<file path="config.mk">
export PLATFORM = ihp-sg13g2
export DESIGN_NAME = depacketizer_vc
export DESIGN_NICKNAME = d
export VERILOG_FILES = /design/src/rtl/depacketizer_vc_pkg.sv /design/src/rtl/depacketizer_vc_slot.sv /design/src/rtl/depacketizer_vc.sv
export SDC_FILE = /design/constraint.sdc
export NUM_CORES = 1
export LEC_CHECK = 0
export BUFFER_PORTS_ARGS = -buffer_cell sg13g2_buf_2
export CAP_MARGIN = 20
export CORE_MARGIN = 18
export CORE_UTILIZATION = 45
export DETAILED_ROUTE_END_ITERATION = 10
export GPL_TIMING_DRIVEN = 1
export PLACE_DENSITY = 0.7
export SKIP_LAST_GASP = 1
export SLEW_MARGIN = 20
export SYNTH_ARGS = -nofsm -noshare
export SYNTH_HDL_FRONTEND = slang
export SYNTH_SLANG_ARGS = --single-unit
</file>
<file path="constraint.sdc">
create_clock -name clk -period 1.35 [get_ports clk]
set_input_delay 0.135 -clock clk [delete_from_list [all_inputs] [get_ports clk]]
set_output_delay 0.135 -clock clk [all_outputs]
set_load 0.03 [all_outputs]
</file>
<file path="src/rtl/depacketizer_vc_pkg.sv">
// Shared definitions for the VC-aware depacketizer: flit field positions
// and payload width, all derived from the flit and address widths.
package depacketizer_vc_pkg;

  // Control bit offsets counted down from the flit MSB
  localparam int VALID_OFS = 1;
  localparam int HEAD_OFS  = 2;
  localparam int TAIL_OFS  = 3;

  function automatic int valid_bit(input int width_in);
    return width_in - VALID_OFS;
  endfunction

  function automatic int head_bit(input int width_in);
    return width_in - HEAD_OFS;
  endfunction

  function automatic int tail_bit(input int width_in);
    return width_in - TAIL_OFS;
  endfunction

  function automatic int vc_lsb(input int width_in, input int vc_width);
    return width_in - TAIL_OFS - vc_width;
  endfunction

  function automatic int dest_lsb(input int width_in, input int addr_width, input int vc_width);
    return width_in - TAIL_OFS - vc_width - addr_width;
  endfunction

  // Payload occupies everything below the dest field
  function automatic int payload_width(input int width_in, input int addr_width, input int vc_width);
    return dest_lsb(width_in, addr_width, vc_width);
  endfunction

endpackage

</file>
<file path="src/rtl/depacketizer_vc_slot.sv">
// One per-VC reassembly slot: flit counter, payload shift register, dest
// register and done flag. With DEPKT_ERR_CHECK_EN defined the slot also
// keeps a sticky protocol-error flag.
module depacketizer_vc_slot
  import depacketizer_vc_pkg::*;
#(
  parameter int P  = 28,
  parameter int AW = 4,
  parameter int PW = 1
) (
  input  logic            clk,
  input  logic            rst,
  input  logic            accept,
  input  logic            head,
  input  logic            tail,
  input  logic [AW-1:0]   dest_in,
  input  logic [P-1:0]    payload,
  input  logic            pop,
  output logic            done,
  output logic [PW*P-1:0] data,
  output logic [AW-1:0]   dest
`ifdef DEPKT_ERR_CHECK_EN
  ,
  output logic            err
`endif
);

  localparam int SW = PW * P;
  localparam int CW = (PW < 2) ? 1 : $clog2(PW + 1);

  logic [CW-1:0] cnt;
  logic [SW-1:0] appended;

  // First flit ends up most significant: shift left and insert new payload
  assign appended = (data << P) | SW'(payload);

  // Slot state: head restarts, body/tail append, pop frees the slot
  always_ff @(posedge clk or posedge rst) begin
    if (rst) begin
      cnt  <= {CW{1'b0}};
      done <= 1'b0;
      data <= {SW{1'b0}};
      dest <= {AW{1'b0}};
`ifdef DEPKT_ERR_CHECK_EN
      err  <= 1'b0;
`endif
    end else if (pop) begin
      cnt  <= {CW{1'b0}};
      done <= 1'b0;
    end else if (accept && head) begin
`ifdef DEPKT_ERR_CHECK_EN
      if (cnt != {CW{1'b0}}) begin
        err <= 1'b1;
      end
`endif
      cnt  <= CW'(1);
      dest <= dest_in;
      data <= SW'(payload);
      done <= tail;
    end else if (accept) begin
`ifdef DEPKT_ERR_CHECK_EN
      if (cnt == {CW{1'b0}}) begin
        // body flit with no open packet: drop it
        err <= 1'b1;
      end else if (cnt == CW'(PW)) begin
        // packet longer than a slot can hold: close what we have
        err  <= 1'b1;
        done <= 1'b1;
      end else begin
        cnt  <= cnt + CW'(1);
        data <= appended;
        done <= tail;
      end
`else
      cnt  <= cnt + CW'(1);
      data <= appended;
      // a stray tail with no open packet must never complete one
      done <= tail && (cnt != {CW{1'b0}});
`endif
    end
  end

endmodule

</file>
<file path="src/rtl/depacketizer_vc.sv">
// Receive-side NoC depacketizer with one reassembly slot per virtual channel.
// Finished packets are offered through a round-robin arbiter whose grant is
// held while the consumer stalls. Optional macro: DEPKT_ERR_CHECK_EN adds
// the sticky error_out port and protocol checking.
module depacketizer_vc
  import depacketizer_vc_pkg::*;
#(
  parameter int ADDRESS_WIDTH    = 4,
  parameter int VC_ADDRESS_WIDTH = 1,
  parameter int WIDTH_IN         = 36,
  parameter int WIDTH_OUT        = 12,
  parameter int PACKETIZER_WIDTH = 1
) (
  input  logic                                clk,
  input  logic                                rst,
  input  logic [WIDTH_IN-1:0]                 data_in,
  input  logic                                valid_in,
  output logic [(2**VC_ADDRESS_WIDTH)-1:0]    ready_out,
  output logic [WIDTH_OUT-1:0]                data_out,
  output logic [ADDRESS_WIDTH-1:0]            dst_out,
  output logic [VC_ADDRESS_WIDTH-1:0]         vc_out,
  output logic                                valid_out,
  input  logic                                ready_in
`ifdef DEPKT_ERR_CHECK_EN
  ,
  output logic                                error_out
`endif
);

  localparam int NUM_VC = 2**VC_ADDRESS_WIDTH;
  localparam int VW     = VC_ADDRESS_WIDTH;
  localparam int AW     = ADDRESS_WIDTH;
  localparam int P      = payload_width(WIDTH_IN, ADDRESS_WIDTH, VC_ADDRESS_WIDTH);
  localparam int SW     = PACKETIZER_WIDTH * P;
  localparam int EW     = (WIDTH_OUT > SW) ? WIDTH_OUT : SW;
  localparam int VALID_B = valid_bit(WIDTH_IN);
  localparam int HEAD_B  = head_bit(WIDTH_IN);
  localparam int TAIL_B  = tail_bit(WIDTH_IN);
  localparam int VC_L    = vc_lsb(WIDTH_IN, VC_ADDRESS_WIDTH);
  localparam int DEST_L  = dest_lsb(WIDTH_IN, ADDRESS_WIDTH, VC_ADDRESS_WIDTH);

  logic [VW-1:0]     flit_vc;
  logic              flit_ok;
  logic [NUM_VC-1:0] done;
  logic [NUM_VC-1:0] accept;
  logic [NUM_VC-1:0] pop;
  logic [SW-1:0]     slot_data [NUM_VC];
  logic [AW-1:0]     slot_dest [NUM_VC];
  logic [VW-1:0]     rr;
  logic [VW-1:0]     gnt;
  logic [VW-1:0]     gnt_held;
  logic              locked;
  logic [VW-1:0]     pick;
  logic [VW-1:0]     idx;
  logic              found;
  logic [EW-1:0]     ext;
`ifdef DEPKT_ERR_CHECK_EN
  logic [NUM_VC-1:0] slot_err;
  assign error_out = |slot_err;
`endif

  assign flit_vc   = data_in[VC_L +: VW];
  assign flit_ok   = valid_in & data_in[VALID_B];
  assign ready_out = ~done;

  for (genvar v = 0; v < NUM_VC; v++) begin : g_slot
    assign accept[v] = flit_ok & ready_out[v] & (flit_vc == VW'(v));
    assign pop[v]    = valid_out & ready_in & (gnt == VW'(v));

    depacketizer_vc_slot #(
      .P  (P),
      .AW (AW),
      .PW (PACKETIZER_WIDTH)
    ) u_slot (
      .clk     (clk),
      .rst     (rst),
      .accept  (accept[v]),
      .head    (data_in[HEAD_B]),
      .tail    (data_in[TAIL_B]),
      .dest_in (data_in[DEST_L +: AW]),
      .payload (data_in[P-1:0]),
      .pop     (pop[v]),
      .done    (done[v]),
      .data    (slot_data[v]),
      .dest    (slot_dest[v])
`ifdef DEPKT_ERR_CHECK_EN
      ,
      .err     (slot_err[v])
`endif
    );
  end

  // Round-robin pick starting at rr; a stalled grant stays put
  always_comb begin
    pick  = rr;
    found = 1'b0;
    idx   = rr;
    for (int i = 0; i < NUM_VC; i++) begin
      idx = rr + VW'(i);
      if (!found && done[idx]) begin
        found = 1'b1;
        pick  = idx;
      end else begin
        found = found;
      end
    end
    if (locked) begin
      gnt = gnt_held;
    end else begin
      gnt = pick;
    end
    valid_out = done[gnt];
  end

  // Output mux: zero when idle, payload zero-extended or truncated to WIDTH_OUT
  always_comb begin
    ext = EW'(slot_data[gnt]);
    if (valid_out) begin
      data_out = ext[WIDTH_OUT-1:0];
      dst_out  = slot_dest[gnt];
      vc_out   = gnt;
    end else begin
      data_out = {WIDTH_OUT{1'b0}};
      dst_out  = {AW{1'b0}};
      vc_out   = {VW{1'b0}};
    end
  end

  // Arbiter state: grant lock during stalls, pointer advance on delivery
  always_ff @(posedge clk or posedge rst) begin
    if (rst) begin
      rr       <= {VW{1'b0}};
      gnt_held <= {VW{1'b0}};
      locked   <= 1'b0;
    end else begin
      locked   <= valid_out & ~ready_in;
      gnt_held <= gnt;
      if (valid_out && ready_in) begin
        rr <= gnt + VW'(1);
      end
    end
  end

endmodule
</file>
### After elaboration in Yosys (flattened, before gate mapping)

Index checks and enable logic that the tools add are counted.

| storage, ports and cells | value |
|---|---|
| word-level logic and storage cells | 84 |
| input bits | 40 |
| flip-flop bits (word level) | 39 |
| output and inout port bits | 20 |

| operators by class | value |
|---|---|
| magnitude comparators | 4 |
| bitwise logic cells | 16 |
| mux-type cells | 34 |
| add/subtract/negate cells | 4 |
| reductions and logical operators | 15 |

Operator list:

| kind | number |
|---|---|
| 12-bit two-way mux | 8 |
| 1-bit two-way mux | 22 |
| 4-bit two-way mux | 4 |
| 1-bit bitwise AND | 9 |
| 2-bit AND reduction | 4 |
| 1-bit logical AND | 6 |
| 1-bit by 2-bit < comparator with 1-bit output, second input constant | 3 |
| 3-bit nonzero test | 2 |
| 1-bit inverter | 5 |
| 1-bit adder, second input constant | 4 |
| 2-bit nonzero test | 2 |
| 2-bit >= comparator, second input constant | 1 |
| 1-bit inverter with 2-bit output | 1 |
| 2-bit inverter | 1 |
| 1-bit zero test | 1 |

### Depth between registers and ports, before layout

Gate-level depths: netlist of the first run.

| depth | value |
|---|---|
| depth after elaboration | 13 |
| gate-level depth with buffers | 6 |
| depth with buffers taken out | 5 |

### Cells and area by module

From an unflattened synthesis of the first run, not the netlist that was laid out.

| unflattened totals | value |
|---|---|
| cells, all modules | 299 |
| area total of the unflattened synthesis | 6,333.5 um^2 |

By module, submodules not included:

| module | times used | seq. area each (um^2) | area each (um^2) | cells each |
|---|---|---|---|---|
| depacketizer_vc_slot | 2 | 1,665.6 | 2,469.4 | 79 |
| depacketizer_vc | 1 | 147.0 | 1,394.7 | 141 |

### Least setup slack after synthesis of the first run

No wires, ideal clock.

| path | value |
|---|---|
| path kind | register to output |
| start | register g_slot[1].u_slot.done |
| end | output port data_out[10] |
| required time | 1,215 ps |
| arrival | 893 ps |
| path buffers | 2 |
| cell stages (with the launch flop) | 7 |
| path slack | 322 ps |
| path through | dfrbpq_1 -> inv_2 -> o21ai_1 -> o21ai_1 -> buf_2 -> buf_8 -> a21oi_1 |

| on the way | value |
|---|---|
| cells in the longest elaborated chain, start to end | 12 |
| elaborated cells between the ends (all ways) | 16 |
| those cells by class | 13 x mux; 1 x bitwise; 2 x reduce/logical |

Ends and longest elaborated chain:

| what | RTL line | RTL |
|---|---|---|
| from (decl) | depacketizer_vc_slot.sv:19 | `output logic done,` |
| from (signal assigned) | depacketizer_vc_slot.sv:59 | `done <= tail;` |
| from (signal assigned) | depacketizer_vc_slot.sv:78 | `done <= tail && (cnt != {CW{1'b0}});` |
| 1-bit two-way mux (implied by the code) (2 in a row) | depacketizer_vc.sv:100 | `if (!found && done[idx]) begin` |
| 1-bit two-way mux | depacketizer_vc.sv:100 |  |
| 1-bit zero test | depacketizer_vc.sv:100 |  |
| 1-bit logical AND | depacketizer_vc.sv:100 |  |
| 1-bit two-way mux | depacketizer_vc.sv:100 |  |
| 1-bit two-way mux | depacketizer_vc.sv:107 | `if (locked) begin` |
| 1-bit inverter with 2-bit output (implied by the code) | depacketizer_vc.sv:117 | `ext = EW'(slot_data[gnt]);` |
| 12-bit two-way mux (implied by the code) (3 in a row) | depacketizer_vc.sv:117 |  |
| 12-bit two-way mux * | depacketizer_vc.sv:118 | `if (valid_out) begin` |
| to (decl) | depacketizer_vc.sv:19 | `output logic [WIDTH_OUT-1:0] data_out,` |

Every way passes the cells marked *; elsewhere a longest branch is shown, timed or not. The select of a mux whose other input is x is not followed.

### Worst setup path in the final report of the first run

| path | value |
|---|---|
| start | register locked |
| end | output port data_out[0] |

| on the way | value |
|---|---|
| cells in the longest elaborated chain, start to end | 6 |
| elaborated cells between the ends (all ways) | 8 |
| those cells by class | 7 x mux; 1 x bitwise |

Ends and longest elaborated chain:

| what | RTL line | RTL |
|---|---|---|
| from (decl) | depacketizer_vc.sv:52 | `logic locked;` |
| from (signal assigned) | depacketizer_vc.sv:136 | `locked <= valid_out & ~ready_in;` |
| 1-bit two-way mux * | depacketizer_vc.sv:107 |  |
| 1-bit inverter with 2-bit output (implied by the code) | depacketizer_vc.sv:117 |  |
| 12-bit two-way mux (implied by the code) (3 in a row) | depacketizer_vc.sv:117 |  |
| 12-bit two-way mux * | depacketizer_vc.sv:118 |  |

Marks and branches as above.

==> results of run 1 <==
## power by group through the flow
stage / Combinational (mW) / Clock [mW] / Sequential (mW)
global route: 2.69 / 0.563 / 2.57
global placement: 2.28 / 0 / 2.53
floorplan: 1.76 / 0 / 2.48
detailed placement: 2.31 / 0 / 2.54
CTS: 2.33 / 0.521 / 2.52
finish: 2.44 / 0.504 / 2.53
## critical path, stage by stage (launching register included)
cell and delay (ns):
sg13g2_dfrbpq_2 0.21, sg13g2_and2_1 0.22, sg13g2_buf_1 0.15, sg13g2_a22oi_1 0.10, sg13g2_a21oi_2 0.09, sg13g2_buf_2 0.12
## what timing repair did
item / in CTS / in global routing
setup buffers: 0 / 6
pin swaps: 0 / 2
setup endpoints to repair: 11 / 17
resized for setup: 4 / 14
gates cloned: 0 / 0
## placed cells by master, fill, tap and decap left out
master,synthesis,layout
sg13g2_or2_1,4,3
sg13g2_dfrbpq_2,0,3
sg13g2_buf_8,4,3
sg13g2_a21oi_1,16,13
sg13g2_nor2b_1,2,2
sg13g2_nor2_2,1,1
sg13g2_nand2_1,13,13
sg13g2_buf_1,3,27
sg13g2_nor3_1,16,16
sg13g2_nand2b_1,1,1
sg13g2_nand3_1,1,1
sg13g2_inv_2,3,3
sg13g2_mux2_1,20,20
sg13g2_and4_1,1,1
sg13g2_a22oi_1,18,18
sg13g2_o21ai_1,33,33
sg13g2_inv_4,1,1
sg13g2_and2_2,0,1
sg13g2_nand2_2,3,3
sg13g2_buf_4,5,13
sg13g2_and2_1,21,20
sg13g2_dfrbpq_1,39,36
sg13g2_nor2_1,6,6
sg13g2_nand4_1,1,1
sg13g2_buf_2,7,48
sg13g2_inv_1,19,20
sg13g2_a21oi_2,1,4
sg13g2_a221oi_1,2,2
sg13g2_or2_2,0,1
## cells by family (layout without fill, tap and decap cells)
| family | after synthesis | count (layout) | synth area share [%] |
|---|---|---|---|
| buf+inv | 42 | 115 | 9.80 |
| simple gates | 70 | 70 | 15.5 |
| flops | 39 | 39 | 48.2 |
| mux | 20 | 20 | 9.16 |
| compound gates | 70 | 70 | 17.3 |
## per-stage QoR
| step | utilization, % | total power, mW | setup WS (ns) | std cells | hold WS, ns |
|---|---|---|---|---|---|
| 5_1_grt | 54.8 | 5.82 | 0.000448 | 314 | 0.0217 |
| 2_1_floorplan | - | 4.24 | 0.322 | 241 | 0.191 |
| 6_report | 54.8 | 5.47 | 0.0906 | 314 | 0.0393 |
| 3_3_place_gp | 52.0 | 4.81 | 0.206 | 298 | 0.278 |
| 3_5_place_dp | 52.0 | 4.85 | 0.197 | 298 | 0.279 |
| 4_1_cts | 53.7 | 5.38 | 0.0113 | 308 | 0.0338 |
## worst paths after layout
path	startpoint	endpoint	slack, ns	cells after the start
hold reg to reg	g_slot[1].u_slot.cnt	g_slot[1].u_slot.cnt	0.30	1
max in group asynchronous	rst	g_slot[1].u_slot.dest[2]	0.77	4
setup / recovery	locked	data_out[0]	0.09	5
hold / removal	ready_in	locked	0.04	2
min in group asynchronous	rst	g_slot[0].u_slot.data[7]	0.18	2
setup reg to reg	g_slot[0].u_slot.done	g_slot[0].u_slot.data[2]	0.28	5
## sequential cells by signal, summed over array words and instances, names as in the netlist
signal              flops
g_slot.u_slot.dest      8
g_slot.u_slot.done      2
rr                      1
g_slot.u_slot.data     24
gnt_held                1
locked                  1
g_slot.u_slot.cnt       2
## layout make-up
type	count	area, um^2
clock inverters	1	5.44
flip-flops and latches	39	1920
fillers	464	3820
repair buffers	82	760
inverters	23	136
clock buffers	9	131
multi-input cells	160	1680
## per-layer routing
metal | part of all wire [%] | vias to the layer above | track usage, %
Metal4 | 2.4 | 2 | 0
Metal1 | - | 1010 | -
Metal3 | 43 | 47 | 9.68
Metal2 | 54 | 843 | 17.1
Metal5 | 0.013 | - | 0
==> results.md, run 1 <==
- In this run the remaining antenna-violating nets after routing total 0.
- Based on the critical path, the design can be clocked at up to about 800 MHz.
- For this design, the sink count on the clock tree is 39.
- The first global-routing pass estimated between 10 and 15 mm of wire.
- The vertical extent of the die is roughly 130 um.
- In this run switching power makes up roughly 34% of total power.
- For this configuration, the core starts out at a cell density of a little under half.
- After synthesis the cells add up to 3960 um^2.
- The summed area of non-filler cells in the final layout is roughly 4600 um^2.
- The startpoint kind of the worst setup timing path is a flop.
- In this run the worst path has a maximum fanout of 8.
- After floorplanning, the core was divided into 24 placement rows.
- In this run, the number of DRC markers left after iteration 0 of detailed routing was around 120.
- The final estimated routing congestion in global placement is roughly 0.48.
- Summed over all nets, wire length on Metal3 after detailed routing comes to ~3.3 mm.
- Counting instances in the post-synthesis netlist gives the leading cell types as sg13g2_dfrbpq_1, sg13g2_o21ai_1, sg13g2_and2_1.
- The source-to-sink clock delay at the later pin of the worst-skew pair is between 0.2 and 0.25 ns.
- The routed length on Metal4 is 183 um.
- The library cell with the highest instance count after synthesis is sg13g2_dfrbpq_1.
- The net count after synthesis is approximately 280.
- The initial antenna violation count came to 0.
- Setup repair after global routing left no endpoint under its margin.
- The via count of the first global-routing pass is between 1500 and 2000.
- Input and output buffers added on the ports amount to 43.
- sg13g2_dfrbpq_1 takes more of the synthesized area than any other cell.
- The placed standard-cell area is 4390 um^2.
- The maximum buffer depth of the clock tree is 2.
- Dividing the detail-routed wire length by the instance count gives about 24 um.
- Synthesis instantiated 26 different standard cells from the library.
- The area of the core region is around 8400 um^2.
- The top-level I/O count is 60.
- The first detailed-routing pass ran for 4 iterations.
- Buffers inserted during clock tree synthesis total 9.
- The global-route total usage across every layer is 6.46%.
- The horizontal extent of the die is 130 um.
- The class of the most critical hold timing path is input port to flop.
- For this run, the number of Yosys warnings is 1.
- The number of buffers added to fix hold violations after cts is 0.
- STA classifies the critical path endpoint as an output pin.
- The number of failing hold endpoints at the final stage came to 0.
- The overflow left after global routing is 0.
- The share of post-route cells with drive strength above 1 is 25.8%.
- The max-slew violation count came to 0.
- The data arrival at the endpoint of the critical path is 1.12 ns.
- The final number of setup-violating endpoints is 0.
- Sorting the synthesized cells by area gives the leading types as sg13g2_dfrbpq_1, sg13g2_mux2_1, sg13g2_o21ai_1.
- The number of antenna diodes in the final layout is 0.
- The die covers around 17000 um^2.
- The maximum number of pins on one net before global-route repair is 9.
- The max-fanout violation count came to 0.
- The final clock skew is about 0.0022 ns.
- After synthesis, the largest area contributor takes up just under 50% of total cell area.
- The clock period minus final worst setup slack is about 1.3 ns.
- The root cell of the clock tree is sg13g2_buf_4.
- For this design the total switching power over the nets is about 1.9 mW.
- The detailed-routing wirelength on Metal2 is between 4 and 5 mm.
- The worst slew margin relative to its limit is roughly 90%.
- For this run, design rule violations remaining after detail routing come to 0.
- The ratio of total power to cell area is 1180 nW/um^2.
- The run finished with clean final reports.
- The total wire length is between 7 and 8 mm.
- The clock tree from TritonCTS is built.
- Detailed placement finished with a half-perimeter wire length of about 5.8 mm.
- The clock transition at the registers of the reported paths is ~0.040 ns.
- The final critical path takes up 93.3% of the cycle.
- The via density per instance is around 6.
- The inserted tap cell count is 0.
- Sequential elements use approximately 48% of the synthesized area.
- The leakage power total is 268 nW.
- Per report_power, the sequential group accounts for a little under half of the total.
- The critical path start-end classification is flop to output pin.
- The worst-case IR drop observed on VDD is between 0.01 and 0.015 V.
- At the pin with the least slew margin, the transition time is 0.240 ns.
- Synthesis handed over a netlist of roughly 240 instances.
- The number of H-tree levels is 3.
- The required time reported for the critical path endpoint is about 1.2 ns.
- The net count of the finished layout is between 300 and 400.
- The post-route setup TNS is 0 ns.
- After synthesis the netlist holds a flip-flop and latch count of 39.
- The clock network accounts for under 10% of the total power.
- The mean area per synthesized cell is 16.4 um^2.
- The part of the power in combinational logic is between 40% and 50%.
- The via count is approximately 1900.
- From synthesis to final layout, the design area changed by 16.9%.
- Internal power comes to between 3 and 4 mW.
- Across the run, the number of max-cap violations was 0.
- The most used flip-flop cell after synthesis is sg13g2_dfrbpq_1.
Power figures use the tool's default switching activity.
==> run 2: changes to the inputs <==
ABC_AREA = 1   (was default)
PLACE_DENSITY = 0.71   (was 0.7)
==> run 2 against run 1 <==
- the run now ends with negative setup slack unresolved
- clock power fell by 2%
- sequential share of layout area fell by 0.68 points
- routed wire length down 11%
- clock skew increased by 0.0029 ns
- combinational power grew 27%
- non-clock buffer count decreased by 1
- synthesized cell count up 2.1%
- maximum frequency fell by 8.2%
- sequential power fell by 5%
- highest routed layer is now Metal4
==> results.md, run 2 <==
- The flow ran to the end, but the final reports show violations.
- The checks that failed: negative setup slack.
- The total wire length is ~6.8 mm.
- For this run, the number of Yosys warnings is 1.
- The global routing Metal3 resource utilization is 8.68%.
- The portion of synthesized cell area occupied by the leading cell type is between 50% and 60%.
- The sequential element share of the synthesized area is between 50 and 60%.
- In this run the tightest slew margin relative to its limit is 86.5%.
- The startpoint kind of the worst setup timing path is a flop.
- The synthesized netlist devotes around a tenth of its cell area to compound gates.
- The area growth from synthesis to layout is 33.1%.
- The top cell types in the final layout, fill and taps aside, are sg13g2_nor2_1, sg13g2_inv_1, sg13g2_dfrbpq_1.
- The worst-margin pin slew is ~0.34 ns.
- In this run the cell area of the synthesized design comes to 3530 um^2.
- The initial antenna violation count is 0.
- The share of post-route cells with drive strength above 1 is roughly 30%.
- The Metal4 track demand over resource is 0%.
- Summed over all cells, the static leakage comes to roughly 220 nW.
- The distinct cell type count of the synthesized netlist is 22.
- A synthesized cell averages roughly 14 um^2.
- The biggest fanout along the worst timing path is 6.
- For this run, the share of the core covered by cells in the final layout is 61.2%.
- The critical path start-end classification is flop to output pin.
- For this design, the sink count on the clock tree is 39.
- In this run, the number of DRC markers left after iteration 0 of detailed routing was 79.
- The global-route wire length before repair is around 10 mm.
- The maximum buffer depth of the clock tree is 2.
- During I/O placement, the number of pins put on the boundary was 60.
- The flip-flop count of the largest register after layout is 24.
- For this block, the via count after detailed routing is 1703.
- Power spread over the standard cell area amounts to 1270 nW/um^2.
- The number of antenna diodes is 0.
- The largest registers in the layout are g_slot.u_slot.data: 24 flops, g_slot.u_slot.dest: 8 flops.
- The clock transition at the registers of the reported paths is ~0.04 ns.
- The source-to-sink clock delay at the later pin of the worst-skew pair is approximately 0.22 ns.
- Setup violations remaining at the end of the flow were counted as 1.
- The cell seen most often among critical-path stages is sg13g2_nand2_2.
- The source of the worst register-to-register timing path is g_slot[0].u_slot.done.
- The max-cap violation count is 0.
- Dividing the detail-routed wire length by the instance count gives 20.6 um.
- g_slot.u_slot.data holds more flip-flops than any other register.
- The number of buffers added to fix hold violations after cts is 0.
- The initial core utilization is between 40% and 50%.
- The root cell of the clock tree is sg13g2_buf_4.
- In the synthesized netlist, mux cells make up less than 1% of the area.
- Using the TritonRoute via totals, the vias-per-cell ratio works out to just over 5.
- The most frequently used flop master after synthesis is sg13g2_dfrbpq_1.
- The clock tree from TritonCTS is built.
- The type of element capturing the critical path is an output pin.
- On the critical path, the stage with the largest delay is an instance of sg13g2_dfrbpq_2.
- The post-route worst setup slack is -0.0220 ns.
- The share of total power dissipated in the clock network is roughly 8%.
- The final HPWL from detailed placement is 4.80 mm.
- The Metal2 track utilization from global routing is ~16%.
- Across the routed clock network, the largest skew measured is 0.00511 ns.
- The region available for standard cell placement spans between 7000 and 8000 um^2.
- VDD sags by at most approximately 0.0083 V.
- The max-slew violation count was 0.
- The switching fraction of total power is about a third.
- The number of failing hold endpoints at the final stage is 0.
- The length of the first detailed-routing pass in iterations is 4.
- The max-fanout violation count came to 0.
- STA puts the critical path data arrival time at about 1.2 ns.
- The net switching power is between 1.5 and 2 mW.
- The stage delay of the slowest cell on the critical path is about 0.22 ns.
- The leading area contributor after synthesis is sg13g2_dfrbpq_1.
- The detail route stage leaves a number of antenna-violating nets equal to 0.
- The horizontal extent of the die is roughly 120 um.
- Dividing the final minimum period by the clock period gives 102%.
- The overall power after layout is 5.99 mW.
- The synthesized netlist devotes 0% of its cell area to XOR and XNOR gates.
- The vertical extent of the die is 125 um.
- By area, the combinational part of the netlist is dominated by simple AND/OR/NAND/NOR gates.
- After Yosys synthesis, and, or, nand and nor cells account for 25.8% of the synthesized area.
- The worst hold path begins at ready_in.
- The required time reported for the critical path endpoint is about 1.2 ns.
- The number of cell rows is 23.
- After synthesis the netlist holds a flip-flop and latch count of 39.
- The total overflow left after global routing is 0.
- The net count reported at finish is 370.
- Entering global routing, the biggest net connects 9 pins.
- The number of I/O port buffers is 43.
- The library cell with the highest instance count after synthesis is sg13g2_nor2_1.
- Based on the critical path, the design can be clocked at up to approximately 730 MHz.
- The global-route total usage across every layer is under 10%.
- The via count of the first global-routing pass is approximately 1800.
- The launching element of the worst setup path is g_slot[0].u_slot.done.
- Walking the worst path, the cells encountered are inv_4, nand2_2, nand2_2, nand2_2, nand2_2, buf_2, buf_8, nor2b_1, nor2_2, nor2_2, buf_2.
- Clock tree synthesis inserted a total of 9 buffers.
- After synthesis, the cell types taking the most area are sg13g2_dfrbpq_1, sg13g2_nor2_1, sg13g2_o21ai_1.
- The most common cell after layout, fill and taps aside is sg13g2_nor2_1.
- The net count after synthesis is 286.
- The final estimated routing congestion in global placement is 0.472.
- The die covers ~16000 um^2.
- Sorting the synthesized cells by how often they occur yields sg13g2_nor2_1, sg13g2_dfrbpq_1, sg13g2_nand2_1.
- The remaining routing DRC violations is 0.
- Setup repair after global routing could not meet its margin everywhere.
- After layout, the minimum clock period comes to about 1.4 ns.
- The proportion of power drawn by flip-flops and latches is between 40% and 50%.
- The layer with the highest usage is Metal2.
- CTS built an H-tree with a depth of 3.
- The flow inserted 0 tap cells.
- The number of cells produced by synthesis is between 200 and 250.
- The internal portion of total power is between 4 and 5 mW.
- In this run the worst hold path is classified as input port to flop.
- The part of the power in combinational logic is 51.6%.
[run 2: changes by cell type in the layout (fill, tap and decap cells not counted), moves of 17 or more]
cell	before	now
sg13g2_nor2_1	6	38
sg13g2_buf_8	3	21
sg13g2_inv_1	20	37
sg13g2_nand2_1	13	35
sg13g2_and2_1	20	1
sg13g2_mux2_1	20	1
sg13g2_nor2_2	1	22
sg13g2_a22oi_1	18	0
[run 2: repair_timing]
item,in CTS,in global routing
setup buffers,12,4
endpoints found under the setup margin,17,17
gates resized for setup,12,55
pin swaps,2,14
[run 2: logic make-up after synthesis]
kind of cell | Yosys count
AO/OA/AOI/OAI | 41
buffers and inverters | 48
flip-flops | 39
multiplexers | 1
AND/OR/NAND/NOR | 117
[run 2: metrics by stage]
stage | setup slack, ns | cells | TNS [ns] | area (um^2) | hold slack [ns]
2_1_floorplan | 0.0724 | 246 | 0 | 3530 | 0.191
3_3_place_gp | 0.0649 | 305 | 0 | 4060 | 0.276
3_5_place_dp | 0.0616 | 305 | 0 | 4060 | 0.280
4_1_cts | -0.00733 | 326 | -0.0124 | 4350 | 0.0512
5_1_grt | -0.0966 | 329 | -1.00 | 4700 | 0.0551
6_report | -0.0220 | 329 | -0.0220 | 4700 | 0.0549
[run 2: metal layers]
layer / wire length (um) / vias up
Metal1: - / 946
Metal5: 0 / -
Metal2: 4080 / 725
Metal3: 2580 / 32
Metal4: 100 / 0
[run 2: critical path: cells and delay by family, from the launching register on]
family,cells,cell delay [ns]
flops,1,0.22
simple gates,7,0.42
buf+inv,4,0.37
[run 2: area by class of cell]
class                           count  area, um^2
Fill cell                         395        2980
Clock buffer                        9         131
Timing Repair Buffer               81        1030
Multi-Input combinational cell    159        1390
Sequential cell                    39        1910
Clock inverter                      1        5.44
Inverter                           40         232
[run 2: power groups by stage]
| stage | clock network, mW | registers, mW | logic [mW] |
|---|---|---|---|
| floorplan | 0 | 2.39 | 1.41 |
| global placement | 0 | 2.41 | 1.99 |
| detailed placement | 0 | 2.42 | 2.01 |
| CTS | 0.500 | 2.40 | 2.33 |
| global route | 0.543 | 2.44 | 3.33 |
| finish | 0.493 | 2.41 | 3.10 |
[run 2: worst paths after layout]
path	end	slack (ns)	cells past startpoint
worst max-delay path	dst_out[0]	-0.02	11
worst min-delay path	locked	0.05	2
worst max register to register	rr	0.22	11
worst min register to register	g_slot[1].u_slot.dest[2]	0.29	2
max in group asynchronous	g_slot[0].u_slot.data[5]	0.81	3
min in group asynchronous	g_slot[0].u_slot.data[6]	0.23	2
==> run 3: changes to the inputs <==
CELL_PAD_IN_SITES_DETAIL_PLACEMENT = 2   (was default)
CELL_PAD_IN_SITES_GLOBAL_PLACEMENT = 2   (was default)
CORE_UTILIZATION = 32   (was 45)
PLACE_DENSITY = default   (was 0.71)
PLACE_DENSITY_LB_ADDON = 0.1   (was default)
SKIP_CTS_REPAIR_TIMING = 1   (was default)
==> run 3 against run 2 <==
- highest routed layer is now Metal3
- die area increased by 28%
- final cell count increased by 0.30%
- clock skew decreased by 0.0014 ns
- the run still ends with negative setup slack unresolved
- critical path type unchanged
- maximum frequency decreased by 1.8%
- clock power increased by 4.3%
- design area decreased by 0.85%
- total power decreased by 0.91%
- core utilization decreased by 18 points
- register-to-register slack improved by 0.04 ns
- sequential share of layout area increased by 0.35 points
- clock-buffer cell count unchanged
==> results.md, run 3 (synthesized netlist as in run 2, its figures left out) <==
- The inserted tap cell count is 0.
- The number of H-tree levels is 3.
- For this configuration, the core starts out at a cell density of roughly a third.
- The critical path is of the flop to output pin type.
- The share of total power dissipated in the clock network is 8.6%.
- The overflow left after global routing is 0.
- Dividing the detail-routed wire length by the instance count gives 24.0 um.
- The clock tree from TritonCTS is built.
- The flip-flop count of the largest register after layout is 24.
- The final number of setup-violating endpoints is 17.
- The vertical extent of the die is 141 um.
- The internal power of the cells totals between 3 and 4 mW.
- At the end of routability-driven placement, the weighted congestion stood at 0.474.
- The root cell of the clock tree is sg13g2_buf_4.
- The required time reported for the critical path endpoint is between 1 and 1.5 ns.
- At the end of the flow the core is filled with cells to a little over two fifths.
- In this run the static leakage power is between 300 and 400 nW.
- The net switching power is ~2.0 mW.
- The post-detailed-route count of antenna-violating nets is 0.
- The max-fanout violation count is 0.
- The worst setup path is launched from a flop.
- The class of the most critical hold timing path is input port to flop.
- The first global-routing pass estimated between 10 and 15 mm of wire.
- Detailed routing inserted a total of 1687 vias.
- The biggest fanout along the worst timing path is 8.
- Per report_power, the sequential group accounts for between 40 and 50% of the total.
- The clock net sink count is 39.
- The number of stages on the worst setup path is 12.
- The flow ran to the end, but the final reports show violations.
- For the worst flop-to-flop path, the logic depth is 5.
- The data arrival at the endpoint of the critical path is between 1 and 1.5 ns.
- The register name with the most flops is g_slot.u_slot.data.
- The area of the core region is about 11000 um^2.
- Leaving out fill and tap cells, the most frequent cell in the layout is sg13g2_nor2_1.
- The pre-CTS setup slack is -0.00851 ns.
- The repair_antennas step left the layout with diodes totalling 0.
- The part of the power in combinational logic is 50.9%.
- Setup repair after global routing could not meet its margin everywhere.
- The signal on the critical path passes through inv_4, nand2_1, nand2_2, nand2_2, nand2_2, inv_4, nor2_2, nor2_2, buf_8, buf_8, nor2_2, buf_8.
- The initial antenna violation count was 0.
- The worst path uses 103% of the clock period.
- From synthesis to final layout, the design area changed by 31.9%.
- The largest registers in the layout are g_slot.u_slot.data: 24 flops, g_slot.u_slot.dest: 8 flops.
- The first-iteration detailed-routing DRC count is 80.
- Subtracting the final worst setup slack from the clock period gives approximately 1.4 ns.
- The number of cell rows is 27.
- The switching fraction of total power is between 30% and 40%.
- The maximum buffer depth of the clock tree is 2.
- Setup slack on the critical path of the routed design comes to -0.0465 ns.
- The number of failing hold endpoints at the final stage is 0.
- The remaining routing DRC violations is 0.
- The max-cap violation count is 0.
- The final worst hold slack is 0.0617 ns.
- In the routed layout, each cell is associated on average with a via count of roughly 5.
- The share of post-route cells with drive strength above 1 is 27.9%.
- The worst setup path is captured at an output pin.
- The first TritonRoute pass finished after 4 iterations.
- The clock transition at the registers of the reported paths is 0.04 ns.
- The checks that failed: negative setup slack.
- In this run the tool buffered the top-level ports with 43 buffer cells.
- The wire-length estimate of the detail-placed layout is between 5 and 6 mm.
- Across the routed clock network, the largest skew measured is 0.00367 ns.
- The die covers approximately 20000 um^2.
- The ratio of total power to cell area is roughly 1300 nW/um^2.
- The library cells used most frequently in the layout, excluding fill and tap cells, are sg13g2_nor2_1, sg13g2_inv_1, sg13g2_dfrbpq_1.
- The via count of the first global-routing pass came to ~1900.
- At the pin with the least slew margin, the transition time is 0.295 ns.
- The buffer and inverter count on the worst path is 5.
- At the end of the flow, the number of nets in the layout was roughly 370.
- VDD sags by at most approximately 0.0082 V.
- The overall power after layout is between 5 and 6 mW.
- The slowest cell on the critical path is sg13g2_dfrbpq_2.
- The number of cells traversed by the worst hold path is 2.
- The top-level I/O count is 60.
- The horizontal extent of the die is ~140 um.
- Counting the fill cells in the layout gives approximately 720.
- The kind of cell with the highest combined delay along the critical path is simple AND/OR/NAND/NOR gates.
- Headroom to the max-slew limit came out at around nine tenths.
- The maximum number of pins on one net before global-route repair is 9.
- The max-slew violation count came to 0.
- The source-to-sink clock delay at the later pin of the worst-skew pair is 0.23 ns.
- Based on the critical path, the design can be clocked at up to ~700 MHz.
- The final layout contains routed wiring with a total length of approximately 7.9 mm.
- The number of clock buffers added by TritonCTS is 9.
- In this design, the stage delay of the slowest critical-path cell is between 0.2 and 0.25 ns.
- The global-route total usage across every layer is 5.55%.
run 3: through the flow:
stage,TNS [ns],std cells,area (um^2)
after global routing,-2.53,330,4660
final,-0.526,330,4660
after detailed placement,-0.0379,303,4010
after floorplan,0,246,3530
after CTS,-4.41,313,4150
after global placement,0,303,4010
run 3: routing by layer:
layer	routed length, um	vias to the layer above	share of wire (%)	track usage (%)
Metal5	0	-	0	0
Metal2	4670	739	59	14.5
Metal4	0	0	0	0
Metal3	3240	0	41	8.40
Metal1	-	948	-	-
run 3: path summary, 6_finish.rpt:
check                                          from                       end  slack (ns)
setup / recovery              g_slot[0].u_slot.done               data_out[4]       -0.05
hold / removal                             ready_in                    locked        0.06
setup reg to reg              g_slot[1].u_slot.done  g_slot[1].u_slot.data[1]        0.26
hold reg to reg            g_slot[0].u_slot.dest[0]  g_slot[0].u_slot.dest[0]        0.29
max in group asynchronous                       rst                  gnt_held        0.81
min in group asynchronous                       rst  g_slot[1].u_slot.data[0]        0.33
run 3: worst register-to-register path, delay by kind of cell, from the launching register on:
family | cells | stage delay (ns)
AOI/OAI and AO/OA | 1 | 0.05
buffers and inverters | 2 | 0.35
DFF | 1 | 0.20
and+or+nand+nor | 2 | 0.36
run 3: power groups by stage:
stage	combinational, mW	sequential (mW)	clock (mW)
detailed placement	2.08	2.42	0
CTS	2.10	2.41	0.532
floorplan	1.41	2.39	0
global placement	2.04	2.41	0
finish	3.02	2.40	0.514
global route	3.32	2.44	0.581
run 3: cell type report:
class | instances | area, um^2 | area share [%]
clock buffers | 9 | 131 | 2.80
repair buffers | 82 | 1000 | 21.4
flip-flops and latches | 39 | 1910 | 41.1
clock inverters | 1 | 5.44 | 0.117
inverters | 40 | 236 | 5.06
multi-input cells | 159 | 1380 | 29.5
